`src/rtl/id_pipe_pkg.sv`:
```
// Shared decode constants and bundle layout for the id_pipe decode stage.
package id_pipe_pkg;

  localparam int OPC_W = 7;
  localparam int REG_W = 5;
  localparam int F3_W  = 3;
  localparam int F7_W  = 7;
  localparam int CSR_W = 12;

  localparam logic [6:0] INST_TYPE_I   = 7'b0010011;
  localparam logic [6:0] INST_TYPE_L   = 7'b0000011;
  localparam logic [6:0] INST_TYPE_S   = 7'b0100011;
  localparam logic [6:0] INST_TYPE_B   = 7'b1100011;
  localparam logic [6:0] INST_TYPE_R_M = 7'b0110011;
  localparam logic [6:0] INST_JAL      = 7'b1101111;
  localparam logic [6:0] INST_JALR     = 7'b1100111;
  localparam logic [6:0] INST_LUI      = 7'b0110111;
  localparam logic [6:0] INST_AUIPC    = 7'b0010111;
  localparam logic [6:0] INST_CSR      = 7'b1110011;

  localparam logic [2:0] F3_ADD  = 3'b000;
  localparam logic [2:0] F3_SLL  = 3'b001;
  localparam logic [2:0] F3_SRL  = 3'b101;
  localparam logic [2:0] F3_PRIV = 3'b000;
  localparam logic [2:0] F3_RSVD = 3'b100;

  localparam logic [6:0] F7_BASE   = 7'h00;
  localparam logic [6:0] F7_ALT    = 7'h20;
  localparam logic [6:0] F7_MULDIV = 7'h01;
  localparam logic [5:0] SH_ALT    = 6'h10;

  typedef struct packed {
    logic [OPC_W-1:0] opcode;
    logic [REG_W-1:0] rd;
    logic [REG_W-1:0] rs1;
    logic [REG_W-1:0] rs2;
    logic [F3_W-1:0]  funct3;
    logic [F7_W-1:0]  funct7;
    logic [CSR_W-1:0] csr;
    logic             rd_we;
    logic             rs1_re;
    logic             rs2_re;
    logic             illegal;
  } dec_t;

  typedef enum logic [1:0] {
    EMPTY = 2'd0,
    ONE   = 2'd1,
    FULL  = 2'd2
  } state_e;

endpackage

```
`src/rtl/id_decode.sv`:
```
// Combinational RISC-V instruction decoder feeding the id_pipe registers.
// Define ID_RV_M_EN to accept the M-extension OP encodings.
module id_decode
  import id_pipe_pkg::*;
#(
  parameter int XLEN = 32
) (
  input  logic [31:0]     inst_i,
  output dec_t            dec_o,
  output logic [XLEN-1:0] imm_o
);

`ifdef ID_RV_M_EN
  localparam bit M_EN = 1'b1;
`else
  localparam bit M_EN = 1'b0;
`endif

  logic [6:0] opc;
  logic [2:0] f3;
  logic [6:0] f7;
  logic is_i, is_l, is_s, is_b, is_r;
  logic is_jal, is_jalr, is_lui, is_auipc, is_sys;
  logic shift, sh_ok, r_ok, ld_ok, st_ok;
  logic legal, rdw, r1, r2;
  logic [31:0] imm32;

  assign opc = inst_i[6:0];
  assign f3  = inst_i[14:12];
  assign f7  = inst_i[31:25];

  assign is_i     = opc == INST_TYPE_I;
  assign is_l     = opc == INST_TYPE_L;
  assign is_s     = opc == INST_TYPE_S;
  assign is_b     = opc == INST_TYPE_B;
  assign is_r     = opc == INST_TYPE_R_M;
  assign is_jal   = opc == INST_JAL;
  assign is_jalr  = opc == INST_JALR;
  assign is_lui   = opc == INST_LUI;
  assign is_auipc = opc == INST_AUIPC;
  assign is_sys   = opc == INST_CSR;

  assign shift = is_i && (f3 == F3_SLL || f3 == F3_SRL);
  // inst[25] is shamt[5] on RV64 and must be clear on RV32
  assign sh_ok = (inst_i[31:26] == 6'h0 ||
                  (inst_i[31:26] == SH_ALT && f3 == F3_SRL)) &&
                 !(XLEN == 32 && inst_i[25]);
  assign r_ok = f7 == F7_BASE ||
                (f7 == F7_ALT && (f3 == F3_ADD || f3 == F3_SRL)) ||
                (M_EN && f7 == F7_MULDIV);
  assign ld_ok = f3 != 3'b111 &&
                 (XLEN == 64 || (f3 != 3'b011 && f3 != 3'b110));
  assign st_ok = f3[2] == 1'b0 && (XLEN == 64 || f3 != 3'b011);

  always_comb begin
    legal = 1'b0;
    rdw   = 1'b0;
    r1    = 1'b0;
    r2    = 1'b0;
    imm32 = '0;
    unique case (1'b1)
      is_i: begin
        legal = shift ? sh_ok : 1'b1;
        imm32 = {{20{inst_i[31]}}, inst_i[31:20]};
        r1 = 1'b1;
        rdw = 1'b1;
      end
      is_l: begin
        legal = ld_ok;
        imm32 = {{20{inst_i[31]}}, inst_i[31:20]};
        r1 = 1'b1;
        rdw = 1'b1;
      end
      is_s: begin
        legal = st_ok;
        imm32 = {{20{inst_i[31]}}, inst_i[31:25], inst_i[11:7]};
        r1 = 1'b1;
        r2 = 1'b1;
      end
      is_b: begin
        legal = f3[2:1] != 2'b01;
        imm32 = {{20{inst_i[31]}}, inst_i[7], inst_i[30:25],
                 inst_i[11:8], 1'b0};
        r1 = 1'b1;
        r2 = 1'b1;
      end
      is_r: begin
        legal = r_ok;
        r1 = 1'b1;
        r2 = 1'b1;
        rdw = 1'b1;
      end
      is_jal: begin
        legal = 1'b1;
        imm32 = {{12{inst_i[31]}}, inst_i[19:12], inst_i[20],
                 inst_i[30:21], 1'b0};
        rdw = 1'b1;
      end
      is_jalr: begin
        legal = f3 == F3_ADD;
        imm32 = {{20{inst_i[31]}}, inst_i[31:20]};
        r1 = 1'b1;
        rdw = 1'b1;
      end
      is_lui, is_auipc: begin
        legal = 1'b1;
        imm32 = {inst_i[31:12], 12'h0};
        rdw = 1'b1;
      end
      is_sys: begin
        legal = f3 != F3_RSVD;
        imm32 = f3[2] ? {27'h0, inst_i[19:15]}
                      : {{20{inst_i[31]}}, inst_i[31:20]};
        r1 = !f3[2] && f3 != F3_PRIV;
        rdw = f3 != F3_PRIV;
      end
      default: ;
    endcase
    if (inst_i[1:0] != 2'b11) legal = 1'b0;
  end

  always_comb begin
    dec_o.opcode  = opc;
    dec_o.rd      = inst_i[11:7];
    dec_o.rs1     = inst_i[19:15];
    dec_o.rs2     = inst_i[24:20];
    dec_o.funct3  = (is_lui || is_auipc || is_jal) ? 3'h0 : f3;
    dec_o.funct7  = (is_r || shift) ? f7 : 7'h0;
    dec_o.csr     = is_sys ? inst_i[31:20] : 12'h0;
    dec_o.rd_we   = legal && rdw && (inst_i[11:7] != 5'd0);
    dec_o.rs1_re  = legal && r1;
    dec_o.rs2_re  = legal && r2;
    dec_o.illegal = !legal;
    imm_o = legal ? XLEN'($signed(imm32)) : '0;
  end

endmodule

```
`src/rtl/id_pipe.sv`:
```
// Registered decode stage with 2-entry skid buffer and flush.
// Optional M-extension decode is enabled by defining ID_RV_M_EN.
module id_pipe
  import id_pipe_pkg::*;
#(
  parameter int XLEN          = 32,
  parameter bit RESET_PC_ZERO = 1'b1
) (
  input  logic            clk,
  input  logic            rst,
  input  logic            flush_i,
  input  logic            in_valid_i,
  output logic            in_ready_o,
  input  logic [XLEN-1:0] in_pc_i,
  input  logic [31:0]     in_inst_i,
  output logic            out_valid_o,
  input  logic            out_ready_i,
  output logic [XLEN-1:0] out_pc_o,
  output logic [6:0]      out_opcode_o,
  output logic [4:0]      out_rd_o,
  output logic [4:0]      out_rs1_o,
  output logic [4:0]      out_rs2_o,
  output logic [2:0]      out_funct3_o,
  output logic [6:0]      out_funct7_o,
  output logic [XLEN-1:0] out_imm_o,
  output logic [11:0]     out_csr_addr_o,
  output logic            out_rd_we_o,
  output logic            out_rs1_re_o,
  output logic            out_rs2_re_o,
  output logic            out_illegal_o
);

  typedef struct packed {
    logic [XLEN-1:0] pc;
    logic [XLEN-1:0] imm;
    dec_t            dec;
  } ent_t;

  dec_t            dec;
  logic [XLEN-1:0] dimm;
  ent_t            in_ent, main_q, main_d, skid_q;
  state_e          state_q, state_d;
  logic            valid_q, ready_q;
  logic            acc, pop, ld_main, ld_skid, from_skid;

  id_decode #(.XLEN(XLEN)) u_dec (
    .inst_i (in_inst_i),
    .dec_o  (dec),
    .imm_o  (dimm)
  );

  assign in_ent = '{pc: in_pc_i, imm: dimm, dec: dec};
  assign acc    = in_valid_i && ready_q;
  assign pop    = valid_q && out_ready_i;
  assign main_d = from_skid ? skid_q : in_ent;

  always_comb begin
    state_d   = state_q;
    ld_main   = 1'b0;
    ld_skid   = 1'b0;
    from_skid = 1'b0;
    if (flush_i) begin
      state_d = EMPTY;
    end else begin
      unique case (state_q)
        EMPTY: if (acc) begin
          state_d = ONE;
          ld_main = 1'b1;
        end
        ONE: if (acc && pop) begin
          ld_main = 1'b1;
        end else if (acc) begin
          state_d = FULL;
          ld_skid = 1'b1;
        end else if (pop) begin
          state_d = EMPTY;
        end
        FULL: if (pop) begin
          state_d   = ONE;
          ld_main   = 1'b1;
          from_skid = 1'b1;
        end
        default: state_d = EMPTY;
      endcase
    end
  end

  always_ff @(posedge clk) begin
    if (rst) begin
      state_q <= EMPTY;
      valid_q <= 1'b0;
      ready_q <= 1'b1;
    end else begin
      state_q <= state_d;
      valid_q <= state_d != EMPTY;
      ready_q <= state_d != FULL;
    end
  end

  always_ff @(posedge clk) begin
    if (rst) begin
      if (RESET_PC_ZERO) begin
        main_q <= '0;
        skid_q <= '0;
      end
    end else begin
      if (ld_main) main_q <= main_d;
      if (ld_skid) skid_q <= in_ent;
    end
  end

  assign in_ready_o     = ready_q;
  assign out_valid_o    = valid_q;
  assign out_pc_o       = main_q.pc;
  assign out_imm_o      = main_q.imm;
  assign out_opcode_o   = main_q.dec.opcode;
  assign out_rd_o       = main_q.dec.rd;
  assign out_rs1_o      = main_q.dec.rs1;
  assign out_rs2_o      = main_q.dec.rs2;
  assign out_funct3_o   = main_q.dec.funct3;
  assign out_funct7_o   = main_q.dec.funct7;
  assign out_csr_addr_o = main_q.dec.csr;
  assign out_rd_we_o    = main_q.dec.rd_we;
  assign out_rs1_re_o   = main_q.dec.rs1_re;
  assign out_rs2_re_o   = main_q.dec.rs2_re;
  assign out_illegal_o  = main_q.dec.illegal;

endmodule

```
`config.mk`:
```
export PLATFORM = asap7
export DESIGN_NAME = id_pipe
export DESIGN_NICKNAME = d
export VERILOG_FILES = /design/src/rtl/id_pipe_pkg.sv /design/src/rtl/id_decode.sv /design/src/rtl/id_pipe.sv
export SDC_FILE = /design/constraint.sdc
export NUM_CORES = 1
export LEC_CHECK = 0
export ABC_AREA = 1
export BUFFER_PORTS_ARGS = -buffer_cell BUFx2_ASAP7_75t_R
export CAP_MARGIN = 20
export CORE_MARGIN = 1
export CORE_UTILIZATION = 35
export CORNER = TC
export DETAILED_ROUTE_END_ITERATION = 8
export GPL_TIMING_DRIVEN = 0
export PLACE_DENSITY = 0.64
export SYNTH_ARGS = -nofsm -noshare
export SYNTH_HDL_FRONTEND = slang
export SYNTH_HIERARCHICAL = 1
export SYNTH_MINIMUM_KEEP_SIZE = 0
export SYNTH_SLANG_ARGS = --single-unit
```
`constraint.sdc`:
```
# times in ps, capacitances in fF
create_clock -name clk -period 530 [get_ports clk]
set_input_delay 26.5 -clock clk [delete_from_list [all_inputs] [get_ports clk]]
set_output_delay 26.5 -clock clk [all_outputs]
set_load 5 [all_outputs]
```
---- Word level (Yosys, flattened, before mapping) ----
Index checks and enable logic that the tools add are counted.
storage, ports and cells
  register bits after elaboration ......... 228
  input bits .............................. 69
  output and inout bits ................... 114
operators by class
  equal/unequal tests ..................... 23
  muxes and demuxes ....................... 30
  bitwise logic cells ..................... 1
  reductions and logical operators ........ 38
operators with widths
  kind                count
  $pmux 32 s6         1
  $mux 112            1
  $mux 32             2
  $eq 7x6->1 const B  4
  $eq 7x7->1 const B  4
  $logic_and 1x1->1   15
  $eq 7x5->1 const B  2
  $mux 1              12
  $mux 12             1
  $mux 2              6
  $ne 3x3->1 const B  3
  $reduce_or 3->1     3
  $pmux 1 s8          1
  $eq 7x2->1 const B  1
  $logic_not 7->1     1
  $logic_or 1x1->1    7
  $mux 7              1
  $reduce_or 7->1     1
  $eq 6x5->1 const B  1
  $logic_not 6->1     1
  $pmux 2 s3          1
  $reduce_or 6->1     1
  $reduce_bool 5->1   1
  $ne 2x2->1 const B  2
  16 further kinds    19

---- Depth between registers and ports, before layout ----
Gate-level depths: netlist (run 1).
  depth after elaboration ................. 10
  depth in mapped cells ................... 13
  depth with buffers taken out ............ 12

---- Hierarchy ----
The synthesis (run 1) kept the hierarchy.
by module, submodules not included
  module     instances  cells each  area an instance (um2)  sequential area each (um2)
  id_pipe    1          1279        172.059                 66.485
  id_decode  1          267         28.183                  0.000

---- Worst setup path before layout (run 1) ----
OpenSTA, ideal clock, no wires.
  path type ............................... input-to-reg
  start point ............................. in in_inst_i[1]
  end point ............................... reg main_q, in the netlist out_imm_o[21]
  library setup time ...................... 21.5 ps
  arrival time ............................ 266.7 ps
  data required time ...................... 508.5 ps
  path slack .............................. 241.9 ps
  stages on the path ...................... 12
  path through ............................ AND2x4 -> NAND2x2 -> AOI21x1 -> NOR2x2 -> NAND3x2 -> BUFx6f -> AOI21x1 -> NOR2x2 -> OAI21x1 -> OAI21x1 -> NAND2x1 -> AOI21x1
between the ends
  longest elaborated chain between the ends .. 7
  elaborated cells between the ends (all ways) .. 21
  classes of those cells .................. eq/ne: 11; mux: 6; reduce/logical: 4
RTL lines
  what                  line              text
  start, declared       id_pipe.sv:15     input logic [31:0] in_inst_i,
  $eq 7x5->1            id_decode.sv:32   assign is_i = opc == INST_TYPE_I;
  $logic_and 1x1->1     id_decode.sv:43   assign shift = is_i && (f3 == F3_SLL || f3 == F3_SRL);
  $mux 1                id_decode.sv:63   legal = shift ? sh_ok : 1'b1;
  $pmux 1 s8            id_decode.sv:61   unique case (1'b1)
  $mux 1                id_decode.sv:119  if (inst_i[1:0] != 2'b11) legal = 1'b0;
  $mux 32 (*)           id_decode.sv:134  imm_o = legal ? XLEN'($signed(imm32)) : '0;
  named net dimm[21]    id_pipe.sv:40     logic [XLEN-1:0] dimm;
  $mux 112 (*)          id_pipe.sv:55     assign main_d = from_skid ? skid_q : in_ent;
  end signal, assigned  id_pipe.sv:107    if (ld_main) main_q <= main_d;
  end, declared         id_pipe.sv:41     ent_t in_ent, main_q, main_d, skid_q;
Mark *: on every way through the listed nets, which the timed path passes. The rest lies on a longest branch.
A chain may end at the register's enable or synchronous reset.

---- Worst setup path in the final report (run 1) ----
  start point ............................. reg state_q[0]
  end point ............................... reg skid_q[96] (netlist name)
between the ends
  longest elaborated chain between the ends .. 3
RTL lines
  what                    line            text
  start, declared         id_pipe.sv:42   state_e state_q, state_d;
  start signal, assigned  id_pipe.sv:94   state_q <= state_d;
  $eq 2x1->1              id_pipe.sv:65   unique case (state_q)
  $mux 1                  id_pipe.sv:65
  $mux 1                  id_pipe.sv:62   if (flush_i) begin
  end signal, assigned    id_pipe.sv:108  if (ld_skid) skid_q <= in_ent;
  end, declared           id_pipe.sv:41
Every way passes these cells.

==> report_table.html, run 1 <==
<table>
<tr><th>Metric</th><th>Value</th></tr>
<tr><th colspan="2">Status</th></tr>
<tr><td>Result of the run</td><td>finished clean</td></tr>
<tr><th colspan="2">Global route</th></tr>
<tr><td>Number of global-route vias before repair</td><td>13500</td></tr>
<tr><td>Total global routing overflow</td><td>0</td></tr>
<tr><td>Pin count of the biggest net entering global routing</td><td>22</td></tr>
<tr><td>First-pass GRT wire length</td><td>7.38 mm</td></tr>
<tr><td>All-Layer GR Usage</td><td>8.55%</td></tr>
<tr><th colspan="2">Detailed routing</th></tr>
<tr><td>Number of DRC violations after detailed-routing iteration 0</td><td>181</td></tr>
<tr><td>Final WL</td><td>4.78 mm</td></tr>
<tr><td>M3 wire len</td><td>2.29 mm</td></tr>
<tr><td>DRC violation count after routing</td><td>0</td></tr>
<tr><td>Vias per std cell</td><td>7.02</td></tr>
<tr><td>Post-detailed-route wirelength per cell</td><td>2.33 um</td></tr>
<tr><td>Length of the first detailed-routing pass in iterations</td><td>4</td></tr>
<tr><td>M2 Routed Length</td><td>1.99 mm</td></tr>
<tr><td>Final antenna-violating net count</td><td>0</td></tr>
<tr><td>Via count</td><td>14400</td></tr>
<tr><td>Detailed-routed wire length on M4</td><td>398 um</td></tr>
<tr><th colspan="2">Power</th></tr>
<tr><td>PwrDens</td><td>4880 nW/um^2</td></tr>
<tr><td>Switching share of total power</td><td>28.3%</td></tr>
<tr><td>Worst-case vdd ir drop</td><td>2.43 mV</td></tr>
<tr><td>Cell internal pwr</td><td>817 uW</td></tr>
<tr><td>Final Total Pwr</td><td>1.14 mW</td></tr>
<tr><td>Leakage power total</td><td>222 nW</td></tr>
<tr><td>Part of the total power dissipated in the clock network</td><td>36.2%</td></tr>
<tr><td>Relative contribution of combinational cells to total power</td><td>16.7%</td></tr>
<tr><td>Psw</td><td>322 uW</td></tr>
<tr><td>Sequential cell fraction of total power</td><td>47.1%</td></tr>
<tr><th colspan="2">Cells and area</th></tr>
<tr><td>Area growth syn-to-layout</td><td>16.7%</td></tr>
<tr><td>Most frequent standard cell in the layout excluding fill and tap cells</td><td>BUFx2</td></tr>
<tr><td>Most used cells in the layout excluding fill and tap cells</td><td>BUFx2, OAI21x1, AOI21x1</td></tr>
<tr><td>Share of final-layout standard cells stronger than drive strength 1</td><td>35.9%</td></tr>
<tr><td>NumNets Final</td><td>1941</td></tr>
<tr><td>Fill cell count</td><td>2776</td></tr>
<tr><td>Core Util, Final</td><td>41.2%</td></tr>
<tr><td>Antenna diodes</td><td>0</td></tr>
<tr><th colspan="2">Worst setup path</th></tr>
<tr><td>Most used cell along the critical path</td><td>BUFx2</td></tr>
<tr><td>Library cell contributing the largest single delay on the critical path</td><td>DFFHQNx1</td></tr>
<tr><td>Kind of critical path</td><td>reg2reg</td></tr>
<tr><td>Required time of the critical path</td><td>603 ps</td></tr>
<tr><td>Startpoint class of the critical path</td><td>flop</td></tr>
<tr><td>Crit Path Max Fanout</td><td>10</td></tr>
<tr><td>Crit path arrival time</td><td>381 ps</td></tr>
<tr><td>Chain of cells forming the critical path</td><td>INVx2 -&gt; NAND2x1 -&gt; NOR2x1 -&gt; NAND2x2 -&gt; BUFx3 -&gt; BUFx2 -&gt; OA21x2 -&gt; BUFx2</td></tr>
<tr><td>Crit path largest cell delay</td><td>61 ps</td></tr>
<tr><td>Endpoint type of the worst setup path</td><td>flop</td></tr>
<tr><th colspan="2">Floorplanning</th></tr>
<tr><td>Vertical die dimension</td><td>25.9 um</td></tr>
<tr><td>Site Rows</td><td>88</td></tr>
<tr><td>Width of the die</td><td>25.9 um</td></tr>
<tr><td>Core area</td><td>567 um^2</td></tr>
<tr><td>Initial cell density of the core</td><td>35.3%</td></tr>
<tr><td>Ports placed on the boundary</td><td>183</td></tr>
<tr><td>DIE AREA</td><td>672 um^2</td></tr>
<tr><th colspan="2">Placed design</th></tr>
<tr><td>Post-placement worst setup slack</td><td>177 ps</td></tr>
<tr><td>Post-detail-place hpwl</td><td>3.64 mm</td></tr>
<tr><td>Routability cong.</td><td>0.572</td></tr>
<tr><td>Number of buffers added on ports</td><td>180</td></tr>
<tr><th colspan="2">Synthesis</th></tr>
<tr><td>Synth unique cells</td><td>29</td></tr>
<tr><td>Flip-flop and latch count after synthesis</td><td>228</td></tr>
<tr><td>Predominant post-synthesis flop cell</td><td>DFFHQNx1</td></tr>
<tr><td>Sequential element share of the synthesized area</td><td>33.2%</td></tr>
<tr><td>Synth Net Count</td><td>1615</td></tr>
<tr><td>Total of warnings raised by yosys</td><td>33</td></tr>
<tr><td>Netlist Area Pre-Place</td><td>200 um^2</td></tr>
<tr><td>Async set or reset register ratio after synthesis</td><td>0%</td></tr>
<tr><td>Number of standard cells after synthesis</td><td>1546</td></tr>
<tr><td>Average cell area after synthesis</td><td>0.130 um^2</td></tr>
<tr><th colspan="2">STA</th></tr>
<tr><td>Number of hold violations in the final report</td><td>0</td></tr>
<tr><td>Final setup margin</td><td>222 ps</td></tr>
<tr><td>Tightest Pin Transition</td><td>95.0 ps</td></tr>
<tr><td>Tcrit/Tclk final</td><td>58.2%</td></tr>
<tr><td>Unrepaired setup endpoints after global routing</td><td>no</td></tr>
<tr><td>Count of final max-slew check failures</td><td>0</td></tr>
<tr><td>Relative max-transition margin</td><td>70.3%</td></tr>
<tr><td>Maximum clock skew at final layout</td><td>9.24 ps</td></tr>
<tr><td>Final sum of negative setup slack</td><td>0 ps</td></tr>
<tr><td>Maximum achievable frequency</td><td>3240 MHz</td></tr>
<tr><td>Final Critical Period</td><td>308 ps</td></tr>
<tr><td>Number of setup violations in the final report</td><td>0</td></tr>
<tr><th colspan="2">CTS</th></tr>
<tr><td>Root buf cell</td><td>BUFx8</td></tr>
<tr><td>CTS sink cnt</td><td>228</td></tr>
<tr><td>Maximum buffer depth of the clock tree</td><td>3</td></tr>
<tr><td>Number of buffers added by the clock tree synthesis step</td><td>15</td></tr>
<tr><td>Clock insertion delay at the later pin of the skew report</td><td>87 ps</td></tr>
<tr><td>Maximum level of the CTS H-tree</td><td>1</td></tr>
<tr><td>TritonCTS clock tree</td><td>done</td></tr>
<tr><td>Post-CTS setup repair buffer count</td><td>0</td></tr>
<tr><td>CTS clock-pin slew for the worst setup and hold paths</td><td>18 ps</td></tr>
<tr><th colspan="2">Flow run</th></tr>
<tr><td>Max-cap violations</td><td>0</td></tr>
<tr><th colspan="2">Worst hold path</th></tr>
<tr><td>Hold crit path type</td><td>in2reg</td></tr>
</table>
kinds of logic (layout without fill, tap and decap cells):
family | after synthesis | after routing | share of synthesized area [%]
DFF | 228 | 228 | 33.2
AOI/OAI and AO/OA | 738 | 738 | 42.1
buffers and inverters | 305 | 639 | 10.5
and+or+nand+nor | 275 | 275 | 14.2
area by class of cell:
class	instances	area [um^2]	share of cell area [%]
multi-input combinational	1013	113	48.2
timing repair buffer	309	22.5	9.64
sequential	228	66.5	28.4
inverter	147	6.62	2.83
clock buffer	22	5.55	2.38
buffer	158	14.4	6.15
clock inverter	3	0.292	0.125
tap	176	5.13	2.20
worst max-delay path, delay by kind of cell, from the launching register on:
kind / cells / cell delay, ps
DFF: 1 / 61
and+or+nand+nor: 3 / 82
AOI/OAI and AO/OA: 1 / 29
buffers and inverters: 4 / 116
synthesized netlist by cell type, types with 4 or more instances:
library cell	count	area share, %
AND2x2	10	0.44
AND3x1	4	0.17
AOI21x1	254	15
BUFx12f	11	1.4
BUFx2	109	4.0
BUFx3	31	1.4
DFFHQNx1	228	33
INVx1	139	3.0
INVx2	4	0.12
NAND2x1	140	6.1
NAND2x2	7	0.51
NAND3x1	6	0.48
NOR2x1	54	2.4
NOR2x2	34	2.5
NOR3x1	8	0.64
OA21x2	118	6.0
OAI21x1	363	21
OR3x1	6	0.26
sequential cells by signal, summed over array words and instances, names as in the netlist, 3 cells and up:
register        flops
out_csr_addr_o     12
out_funct3_o        3
out_funct7_o        7
out_imm_o          32
out_opcode_o        7
out_pc_o           32
out_rd_o            5
out_rs1_o           5
out_rs2_o           5
skid_q            112
timing repair:
item,in CTS,in global routing
setup endpoints to repair,0,0
hold buffers,126,3
gates resized for setup,0,0
hold endpoints to repair,102,3
metrics by stage:
step / instances / area (um^2) / hold WS, ps
floorplan: 1546 / 200 / 37.3
global placement: 1902 / 218 / 56.8
detailed placement: 1902 / 218 / 57.0
CTS: 2053 / 234 / 0.00379
global route: 2056 / 234 / 0.809
finish: 2056 / 234 / 2.11
metal layers:
metal / global-route usage (%) / up-vias / share of wire, %
M7: 0 / - / 0
M6: 0 / 0 / 0
M5: 1.17 / 0 / 2.1
M4: 2.14 / 95 / 8.3
M3: 17.1 / 608 / 48
M2: 21.1 / 7971 / 42
M1: - / 5758 / -
power groups by stage:
stage	combinational, mW	clock (mW)	sequential [mW]
2_1_floorplan	0.139	0	0.553
3_3_place_gp	0.176	0	0.554
3_5_place_dp	0.177	0	0.554
4_1_cts	0.191	0.418	0.537
5_1_grt	0.200	0.433	0.536
6_report	0.190	0.413	0.537
worst paths after layout:
kind                      from           end  slack (ps)  cells past startpoint
setup / recovery    state_q[0]    skid_q[96]         222                      8
hold / removal      in_valid_i   out_valid_o           2                      5
setup reg to reg    state_q[0]    skid_q[96]         222                      8
hold reg to reg   out_pc_o[14]  out_pc_o[14]          62                      3
Power figures use the tool's default switching activity.
==> inputs of run 2 (changes only) <==
Settings changed: PLACE_DENSITY 0.64 to 0.66.
Clock period 530 ps to 280 ps, I/O delays scaled along.
==> run 2 against run 1 <==
Register-to-register slack lost 220 ps. Worst setup slack lost 220 ps. Global-route usage grew 0.20 points. Critical path type unchanged. Largest cell class unchanged.
==> report_table.html, run 2 (synthesized netlist as in run 1, its figures left out) <==
<table>
<tr><th>Metric</th><th>Value</th></tr>
<tr><th colspan="2">Floorplanning</th></tr>
<tr><td>Ports placed on the boundary</td><td>183 (unchanged)</td></tr>
<tr><td>Initial cell density of the core</td><td>35.3% (unchanged)</td></tr>
<tr><td>Width of the die</td><td>25.9 um (unchanged)</td></tr>
<tr><td>Site Rows</td><td>88 (unchanged)</td></tr>
<tr><td>Vertical die dimension</td><td>25.9 um (unchanged)</td></tr>
<tr><td>Core area</td><td>567 um^2 (unchanged)</td></tr>
<tr><td>DIE AREA</td><td>672 um^2 (unchanged)</td></tr>
<tr><th colspan="2">STA</th></tr>
<tr><td>Tightest Pin Transition</td><td>94.6 ps (was 95.0 ps)</td></tr>
<tr><td>Relative max-transition margin</td><td>70.4% (was 70.3%)</td></tr>
<tr><td>Tcrit/Tclk final</td><td>98.5% (was 58.2%)</td></tr>
<tr><td>Unrepaired setup endpoints after global routing</td><td>yes (was no)</td></tr>
<tr><td>Count of final max-slew check failures</td><td>0 (unchanged)</td></tr>
<tr><td>Number of hold violations in the final report</td><td>0 (unchanged)</td></tr>
<tr><td>Final Critical Period</td><td>276 ps (was 308 ps)</td></tr>
<tr><td>Maximum achievable frequency</td><td>3630 MHz (was 3240 MHz)</td></tr>
<tr><td>Number of setup violations in the final report</td><td>0 (unchanged)</td></tr>
<tr><td>Maximum clock skew at final layout</td><td>9.96 ps (was 9.24 ps)</td></tr>
<tr><td>Final sum of negative setup slack</td><td>0 ps (unchanged)</td></tr>
<tr><th colspan="2">CTS</th></tr>
<tr><td>TritonCTS clock tree</td><td>done (unchanged)</td></tr>
<tr><td>Maximum level of the CTS H-tree</td><td>1 (unchanged)</td></tr>
<tr><td>Number of buffers added by the clock tree synthesis step</td><td>15 (unchanged)</td></tr>
<tr><td>CTS clock-pin slew for the worst setup and hold paths</td><td>20 ps (was 18 ps)</td></tr>
<tr><td>Clock insertion delay at the later pin of the skew report</td><td>88 ps (was 87 ps)</td></tr>
<tr><td>Root buf cell</td><td>BUFx8 (unchanged)</td></tr>
<tr><td>CTS sink cnt</td><td>228 (unchanged)</td></tr>
<tr><td>Maximum buffer depth of the clock tree</td><td>3 (unchanged)</td></tr>
<tr><th colspan="2">Worst setup path</th></tr>
<tr><td>Startpoint class of the critical path</td><td>flop (unchanged)</td></tr>
<tr><td>Endpoint type of the worst setup path</td><td>flop (unchanged)</td></tr>
<tr><td>Crit Path Max Fanout</td><td>10 (unchanged)</td></tr>
<tr><td>Startpoint of the worst setup timing path</td><td>state_q[1] (was state_q[0])</td></tr>
<tr><td>Startpoint of the worst-slack reg-to-reg timing path</td><td>state_q[1] (was state_q[0])</td></tr>
<tr><td>Required time of the critical path</td><td>348 ps (was 603 ps)</td></tr>
<tr><td>Crit path arrival time</td><td>343 ps (was 381 ps)</td></tr>
<tr><td>Kind of critical path</td><td>reg2reg (unchanged)</td></tr>
<tr><th colspan="2">Detailed routing</th></tr>
<tr><td>Number of DRC violations after detailed-routing iteration 0</td><td>188 (was 181)</td></tr>
<tr><td>Length of the first detailed-routing pass in iterations</td><td>4 (unchanged)</td></tr>
<tr><td>Final antenna-violating net count</td><td>0 (unchanged)</td></tr>
<tr><td>Post-detailed-route wirelength per cell</td><td>2.34 um (was 2.33 um)</td></tr>
<tr><td>Final WL</td><td>4.92 mm (was 4.78 mm)</td></tr>
<tr><td>Via count</td><td>14900 (was 14400)</td></tr>
<tr><td>Vias per std cell</td><td>7.09 (was 7.02)</td></tr>
<tr><td>DRC violation count after routing</td><td>0 (unchanged)</td></tr>
<tr><th colspan="2">Global route</th></tr>
<tr><td>All-Layer GR Usage</td><td>8.75% (was 8.55%)</td></tr>
<tr><td>M4 Resource Use GR</td><td>2.52% (was 2.14%)</td></tr>
<tr><td>Grt M2 use</td><td>21.3% (was 21.1%)</td></tr>
<tr><td>M3 layer usage reported by global route</td><td>17.4% (was 17.1%)</td></tr>
<tr><td>Number of global-route vias before repair</td><td>13900 (was 13500)</td></tr>
<tr><td>First-pass GRT wire length</td><td>7.55 mm (was 7.38 mm)</td></tr>
<tr><td>Pin count of the biggest net entering global routing</td><td>22 (unchanged)</td></tr>
<tr><td>Total global routing overflow</td><td>0 (unchanged)</td></tr>
<tr><td>Layer with the highest usage</td><td>M2 (unchanged)</td></tr>
<tr><th colspan="2">Power</th></tr>
<tr><td>Switching share of total power</td><td>28.0% (was 28.3%)</td></tr>
<tr><td>Leakage power total</td><td>231 nW (was 222 nW)</td></tr>
<tr><td>Worst-case vdd ir drop</td><td>4.12 mV (was 2.43 mV)</td></tr>
<tr><td>Cell internal pwr</td><td>1.59 mW (was 817 uW)</td></tr>
<tr><td>Psw</td><td>618 uW (was 322 uW)</td></tr>
<tr><td>Final Total Pwr</td><td>2.20 mW (was 1.14 mW)</td></tr>
<tr><td>Part of the total power dissipated in the clock network</td><td>36.7% (was 36.2%)</td></tr>
<tr><td>PwrDens</td><td>9200 nW/um^2 (was 4880 nW/um^2)</td></tr>
<tr><td>Relative contribution of combinational cells to total power</td><td>17.3% (was 16.7%)</td></tr>
<tr><td>Sequential cell fraction of total power</td><td>46.0% (was 47.1%)</td></tr>
<tr><th colspan="2">Worst hold path</th></tr>
<tr><td>Worst min-delay path startpoint</td><td>in_pc_i[0] (was in_valid_i)</td></tr>
<tr><td>Hold crit path type</td><td>in2reg (unchanged)</td></tr>
<tr><th colspan="2">Status</th></tr>
<tr><td>Result of the run</td><td>finished clean (unchanged)</td></tr>
<tr><th colspan="2">Cells and area</th></tr>
<tr><td>Largest register FFs</td><td>112 (unchanged)</td></tr>
<tr><td>Share of final-layout standard cells stronger than drive strength 1</td><td>37.5% (was 35.9%)</td></tr>
<tr><td>Antenna diodes</td><td>0 (unchanged)</td></tr>
<tr><td>NumNets Final</td><td>1983 (was 1941)</td></tr>
<tr><td>Core Util, Final</td><td>42.2% (was 41.2%)</td></tr>
<tr><td>Final Non-Filler Cells</td><td>2098 (was 2056)</td></tr>
<tr><td>Most frequent standard cell in the layout excluding fill and tap cells</td><td>BUFx2 (unchanged)</td></tr>
<tr><td>Register with the most flip-flops</td><td>skid_q (unchanged)</td></tr>
<tr><td>Post-route design area</td><td>240 um^2 (was 234 um^2)</td></tr>
<tr><td>Most used cells in the layout excluding fill and tap cells</td><td>BUFx2, OAI21x1, AOI21x1 (unchanged)</td></tr>
<tr><td>Fill cell count</td><td>2769 (was 2776)</td></tr>
<tr><td>Area growth syn-to-layout</td><td>19.6% (was 16.7%)</td></tr>
<tr><th colspan="2">Placed design</th></tr>
<tr><td>Post-detail-place hpwl</td><td>3.66 mm (was 3.64 mm)</td></tr>
<tr><td>Routability cong.</td><td>0.571 (was 0.572)</td></tr>
<tr><td>Total placed instance area</td><td>218 um^2 (unchanged)</td></tr>
<tr><td>Post-Place Cells</td><td>1902 (unchanged)</td></tr>
<tr><td>Number of buffers added on ports</td><td>180 (unchanged)</td></tr>
<tr><th colspan="2">Flow run</th></tr>
<tr><td>Max-cap violations</td><td>0 (unchanged)</td></tr>
</table>
==> run 2: critical path, stage by stage, from the launching register on <==
cell	delay (ps)
DFFHQNx1	58
BUFx3	28
BUFx3	20
NOR2x2	15
OAI21x1	12
AOI21x1	28
BUFx10	37
BUFx12f	26
NAND2x1	12
AOI21x1	13
==> run 2: power by group through the flow <==
stage / Sequential (mW) / Clock (mW) / Combinational (mW)
floorplan: 1.05 / 0 / 0.262
global placement: 1.05 / 0 / 0.333
detailed placement: 1.05 / 0 / 0.336
CTS: 1.02 / 0.816 / 0.380
global route: 1.01 / 0.844 / 0.398
finish: 1.01 / 0.809 / 0.380
==> run 2: metal layers <==
layer  vias to the layer above  wire, um
M7                           -         0
M6                           0         0
M5                           0       106
M4                         111       477
M3                         714      2350
M2                        8209      1980
M1                        5842         -
==> run 2: area by class of cell <==
class,count,area (um^2),share of cell area [%]
Buffer,158,16.3,6.79
Clock buffer,23,5.90,2.47
Clock inverter,2,0.219,0.0913
Inverter,147,6.63,2.77
Timing Repair Buffer,351,26.0,10.8
Multi-Input combinational cell,1013,113,47.2
Sequential cell,228,66.5,27.8
Tap cell,176,5.13,2.14
==> run 2: path summary, 6_finish.rpt <==
kind	end	slack, ps	cells past startpoint
setup / recovery	out_imm_o[1]	4	9
hold / removal	skid_q[80]	2	5
setup reg to reg	out_imm_o[1]	4	9
hold reg to reg	out_pc_o[22]	63	3
==> run 2: repair_timing <==
action	CTS	global route
pin swaps	1	3
gates resized for setup	40	23
setup endpoints to repair	190	208
setup buffers	6	5
hold buffers	157	1
hold endpoints to repair	137	1
cloned	1	1
==> run 2: per-stage QoR <==
stage / hold WS [ps] / setup WS, ps
4_1_cts: 0.210 / 0.0138
3_3_place_gp: 44.2 / -57.0
6_report: 2.37 / 4.18
2_1_floorplan: 24.8 / 4.35
3_5_place_dp: 44.6 / -59.7
5_1_grt: 0.0311 / -2.73
==> inputs of run 3 (changes only) <==
Settings changed: ABC_AREA 1 to unset.
==> run 3 against run 2 <==
The run now ends with setup timing unresolved. Flip-flop and latch count stayed put. Die area up 4.2%. Worst setup slack worse by 11 ps. Largest power group unchanged.
==> report_table.html, run 3 <==
<table>
<tr><th>Metric</th><th>Value</th></tr>
<tr><th colspan="2">Status</th></tr>
<tr><td>Result of the run</td><td>finished with violations (was finished clean)</td></tr>
<tr><td>Violated checks</td><td>setup timing</td></tr>
<tr><th colspan="2">CTS</th></tr>
<tr><td>Maximum buffer depth of the clock tree</td><td>3 (unchanged)</td></tr>
<tr><td>TritonCTS clock tree</td><td>done (unchanged)</td></tr>
<tr><td>Number of buffers added by the clock tree synthesis step</td><td>14 (was 15)</td></tr>
<tr><td>CTS clock-pin slew for the worst setup and hold paths</td><td>22 ps (was 20 ps)</td></tr>
<tr><td>Maximum level of the CTS H-tree</td><td>1 (unchanged)</td></tr>
<tr><td>Root buf cell</td><td>BUFx8 (unchanged)</td></tr>
<tr><td>Clock insertion delay at the later pin of the skew report</td><td>84 ps (was 88 ps)</td></tr>
<tr><td>CTS sink cnt</td><td>228 (unchanged)</td></tr>
<tr><th colspan="2">Worst setup path</th></tr>
<tr><td>Crit Path Max Fanout</td><td>6 (was 10)</td></tr>
<tr><td>Crit path arrival time</td><td>355 ps (was 343 ps)</td></tr>
<tr><td>Required time of the critical path</td><td>349 ps (was 348 ps)</td></tr>
<tr><td>Startpoint of the worst setup timing path</td><td>state_q[1] (unchanged)</td></tr>
<tr><td>Reg-to-reg endpoint</td><td>out_opcode_o[4] (was out_imm_o[1])</td></tr>
<tr><td>Endpoint type of the worst setup path</td><td>flop (unchanged)</td></tr>
<tr><td>Reg-to-reg slack, setup</td><td>-6 ps (was 4 ps)</td></tr>
<tr><td>Crit path capture</td><td>out_opcode_o[4] (was out_imm_o[1])</td></tr>
<tr><td>Reg2Reg Depth</td><td>8 (was 9)</td></tr>
<tr><td>Kind of critical path</td><td>reg2reg (unchanged)</td></tr>
<tr><td>Startpoint of the worst-slack reg-to-reg timing path</td><td>state_q[1] (unchanged)</td></tr>
<tr><td>Startpoint class of the critical path</td><td>flop (unchanged)</td></tr>
<tr><th colspan="2">Cells and area</th></tr>
<tr><td>Most frequent standard cell in the layout excluding fill and tap cells</td><td>BUFx2 (unchanged)</td></tr>
<tr><td>Largest register FFs</td><td>112 (unchanged)</td></tr>
<tr><td>Register with the most flip-flops</td><td>skid_q (unchanged)</td></tr>
<tr><td>Antenna diodes</td><td>0 (unchanged)</td></tr>
<tr><td>Core Util, Final</td><td>41.0% (was 42.2%)</td></tr>
<tr><td>Area growth syn-to-layout</td><td>16.1% (was 19.6%)</td></tr>
<tr><td>NumNets Final</td><td>2015 (was 1983)</td></tr>
<tr><td>Most used cells in the layout excluding fill and tap cells</td><td>BUFx2, INVx1, OA211x2 (was BUFx2, OAI21x1, AOI21x1)</td></tr>
<tr><td>Share of final-layout standard cells stronger than drive strength 1</td><td>49.0% (was 37.5%)</td></tr>
<tr><th colspan="2">Floorplanning</th></tr>
<tr><td>Site Rows</td><td>90 (was 88)</td></tr>
<tr><td>DIE AREA</td><td>700 um^2 (was 672 um^2)</td></tr>
<tr><td>Width of the die</td><td>26.5 um (was 25.9 um)</td></tr>
<tr><td>Core area</td><td>593 um^2 (was 567 um^2)</td></tr>
<tr><td>Initial cell density of the core</td><td>35.3% (about the same)</td></tr>
<tr><td>Vertical die dimension</td><td>26.5 um (was 25.9 um)</td></tr>
<tr><td>Ports placed on the boundary</td><td>183 (unchanged)</td></tr>
<tr><th colspan="2">Power</th></tr>
<tr><td>Leakage power total</td><td>244 nW (was 231 nW)</td></tr>
<tr><td>Psw</td><td>582 uW (was 618 uW)</td></tr>
<tr><td>Relative contribution of combinational cells to total power</td><td>17.5% (was 17.3%)</td></tr>
<tr><td>Sequential cell fraction of total power</td><td>47.5% (was 46.0%)</td></tr>
<tr><td>PwrDens</td><td>8800 nW/um^2 (was 9200 nW/um^2)</td></tr>
<tr><td>Final Total Pwr</td><td>2.14 mW (was 2.20 mW)</td></tr>
<tr><td>Switching share of total power</td><td>27.2% (was 28.0%)</td></tr>
<tr><td>Cell internal pwr</td><td>1.56 mW (was 1.59 mW)</td></tr>
<tr><td>Worst-case vdd ir drop</td><td>3.81 mV (was 4.12 mV)</td></tr>
<tr><td>Part of the total power dissipated in the clock network</td><td>35.0% (was 36.7%)</td></tr>
<tr><th colspan="2">Global route</th></tr>
<tr><td>Total global routing overflow</td><td>0 (unchanged)</td></tr>
<tr><td>First-pass GRT wire length</td><td>8.82 mm (was 7.55 mm)</td></tr>
<tr><td>Pin count of the biggest net entering global routing</td><td>24 (was 22)</td></tr>
<tr><td>Number of global-route vias before repair</td><td>15600 (was 13900)</td></tr>
<tr><td>All-Layer GR Usage</td><td>9.91% (was 8.75%)</td></tr>
<tr><th colspan="2">Detailed routing</th></tr>
<tr><td>M2 Routed Length</td><td>2.25 mm (was 1.98 mm)</td></tr>
<tr><td>Final WL</td><td>5.99 mm (was 4.92 mm)</td></tr>
<tr><td>Detailed-routed wire length on M4</td><td>724 um (was 477 um)</td></tr>
<tr><td>M3 wire len</td><td>2.86 mm (was 2.35 mm)</td></tr>
<tr><td>Final antenna-violating net count</td><td>0 (unchanged)</td></tr>
<tr><td>DRC violation count after routing</td><td>0 (unchanged)</td></tr>
<tr><td>Vias per std cell</td><td>8.06 (was 7.09)</td></tr>
<tr><td>Number of DRC violations after detailed-routing iteration 0</td><td>417 (was 188)</td></tr>
<tr><td>Length of the first detailed-routing pass in iterations</td><td>4 (unchanged)</td></tr>
<tr><td>Via count</td><td>17200 (was 14900)</td></tr>
<tr><td>Post-detailed-route wirelength per cell</td><td>2.81 um (was 2.34 um)</td></tr>
<tr><th colspan="2">Synthesis</th></tr>
<tr><td>Cell with the most instances after synthesis</td><td>INVx1 (was OAI21x1)</td></tr>
<tr><td>Synth unique cells</td><td>33 (was 29)</td></tr>
<tr><td>Average cell area after synthesis</td><td>0.127 um^2 (was 0.130 um^2)</td></tr>
<tr><td>Async set or reset register ratio after synthesis</td><td>0% (unchanged)</td></tr>
<tr><td>Predominant post-synthesis flop cell</td><td>DFFHQNx1 (unchanged)</td></tr>
<tr><td>Number of standard cells after synthesis</td><td>1648 (was 1546)</td></tr>
<tr><td>Synth Net Count</td><td>1717 (was 1615)</td></tr>
<tr><td>Synth area leaders</td><td>DFFHQNx1, OA211x2, AO31x2, AND5x1, BUFx2 (was DFFHQNx1, OAI21x1, AOI21x1, NAND2x1, OA21x2)</td></tr>
<tr><td>Sequential element share of the synthesized area</td><td>31.8% (was 33.2%)</td></tr>
<tr><td>Most common library cells after synthesis</td><td>INVx1, OA211x2, DFFHQNx1 (was OAI21x1, AOI21x1, DFFHQNx1)</td></tr>
<tr><td>Biggest area consumer among synthesized cells</td><td>DFFHQNx1 (unchanged)</td></tr>
<tr><td>Flip-flop and latch count after synthesis</td><td>228 (unchanged)</td></tr>
<tr><td>Area fraction of the dominant cell type after synthesis</td><td>31.8% (was 33.2%)</td></tr>
<tr><td>Netlist Area Pre-Place</td><td>209 um^2 (was 200 um^2)</td></tr>
<tr><td>Total of warnings raised by yosys</td><td>33 (unchanged)</td></tr>
<tr><th colspan="2">STA</th></tr>
<tr><td>Relative max-transition margin</td><td>72.5% (was 70.4%)</td></tr>
<tr><td>Maximum clock skew at final layout</td><td>7.59 ps (was 9.96 ps)</td></tr>
<tr><td>Final setup margin</td><td>-6.44 ps (was 4.18 ps)</td></tr>
<tr><td>Tightest Pin Transition</td><td>88.0 ps (was 94.6 ps)</td></tr>
<tr><td>Tcrit/Tclk final</td><td>102% (was 98.5%)</td></tr>
<tr><td>Number of setup violations in the final report</td><td>72 (was 0)</td></tr>
<tr><td>Unrepaired setup endpoints after global routing</td><td>yes (unchanged)</td></tr>
<tr><td>Number of hold violations in the final report</td><td>0 (unchanged)</td></tr>
<tr><td>Final Critical Period</td><td>286 ps (was 276 ps)</td></tr>
<tr><td>Maximum achievable frequency</td><td>3490 MHz (was 3630 MHz)</td></tr>
<tr><td>Count of final max-slew check failures</td><td>0 (unchanged)</td></tr>
<tr><th colspan="2">Flow run</th></tr>
<tr><td>Max-cap violations</td><td>0 (unchanged)</td></tr>
<tr><th colspan="2">Placed design</th></tr>
<tr><td>Number of buffers added on ports</td><td>175 (was 180)</td></tr>
<tr><td>Post-detail-place hpwl</td><td>4.37 mm (was 3.66 mm)</td></tr>
<tr><td>Routability cong.</td><td>0.592 (was 0.571)</td></tr>
<tr><th colspan="2">Worst hold path</th></tr>
<tr><td>Hold crit path type</td><td>in2reg (unchanged)</td></tr>
</table>
run 3: power groups by stage:
stage | Combinational (mW) | Clock [mW] | Sequential, mW
4_1_cts | 0.364 | 0.751 | 1.02
6_report | 0.374 | 0.749 | 1.02
5_1_grt | 0.388 | 0.780 | 1.01
3_3_place_gp | 0.333 | 0 | 1.05
3_5_place_dp | 0.335 | 0 | 1.05
2_1_floorplan | 0.253 | 0 | 1.05
run 3: logic make-up (layout without fill, tap and decap cells):
family                 count (synthesis)  in the layout  synth area share (%)
AO/OA/AOI/OAI                        544            544                  34.9
buffers and inverters                470            775                  14.6
AND/OR/NAND/NOR                      405            405                  18.7
flip-flops                           228            228                  31.8
XOR/XNOR                               1              1                0.0766
run 3: timing repair:
| item | in CTS | in global routing |
|---|---|---|
| setup buffers | 16 | 1 |
| pin swaps | 0 | 7 |
| cloned | 1 | 3 |
| resized for setup | 29 | 37 |
| endpoints found under the setup margin | 192 | 190 |
| hold buffers | 87 | 0 |
| endpoints found under the hold margin | 88 | 0 |
run 3: worst min path at each step:
stage	endpoint	depth (start not counted)	slack, ps	start
final	out_valid_o	5	1	flush_i
after global routing	skid_q[47]	4	0.3	in_inst_i[6]
after CTS	skid_q[47]	4	1	in_inst_i[6]
after detailed placement	state_q[0]	2	40	flush_i
after global placement	state_q[0]	2	39	flush_i
after floorplan	state_q[0]	1	10	flush_i
run 3: layer usage:
metal  track usage (%)  part of all wire, %  vias to the layer above
M1                   -                    -                     6500
M6                   0                    0                        0
M4                3.13                   12                      147
M5                1.69                  2.7                        0
M3                19.9                   48                     1233
M2                23.4                   37                     9318
M7                   0                    0                        -
run 3: through the flow:
| stage | cells | cell area (um^2) | setup TNS (ps) | hold slack [ps] | setup slack (ps) |
|---|---|---|---|---|---|
| 6_report | 2133 | 243 | -200 | 1.28 | -6.44 |
| 5_1_grt | 2133 | 243 | -590 | 0.264 | -10.8 |
| 4_1_cts | 2129 | 242 | 0 | 1.12 | 0.234 |
| 3_5_place_dp | 2003 | 228 | -5507 | 39.7 | -45.3 |
| 3_3_place_gp | 2003 | 228 | -5266 | 39.2 | -45.1 |
| 2_1_floorplan | 1648 | 210 | 0 | 10.5 | 1.55 |
run 3: critical path, cell delays in order, from the launching register on:
cell	delay, ps
DFFHQNx1	60
BUFx3	27
OR5x1	42
BUFx6f	24
OAI21x1	13
BUFx12	31
BUFx12f	21
BUFx6f	23
AO31x2	22
run 3: area by class of cell:
class,count,area (um^2)
multi-input combinational,950,113
tap,180,5.25
clock buffer,22,5.42
fill,2799,350
clock inverter,1,0.0729
inverter,244,10.8
timing repair buffer,283,21.9
buffer,225,20.5
sequential,228,66.5
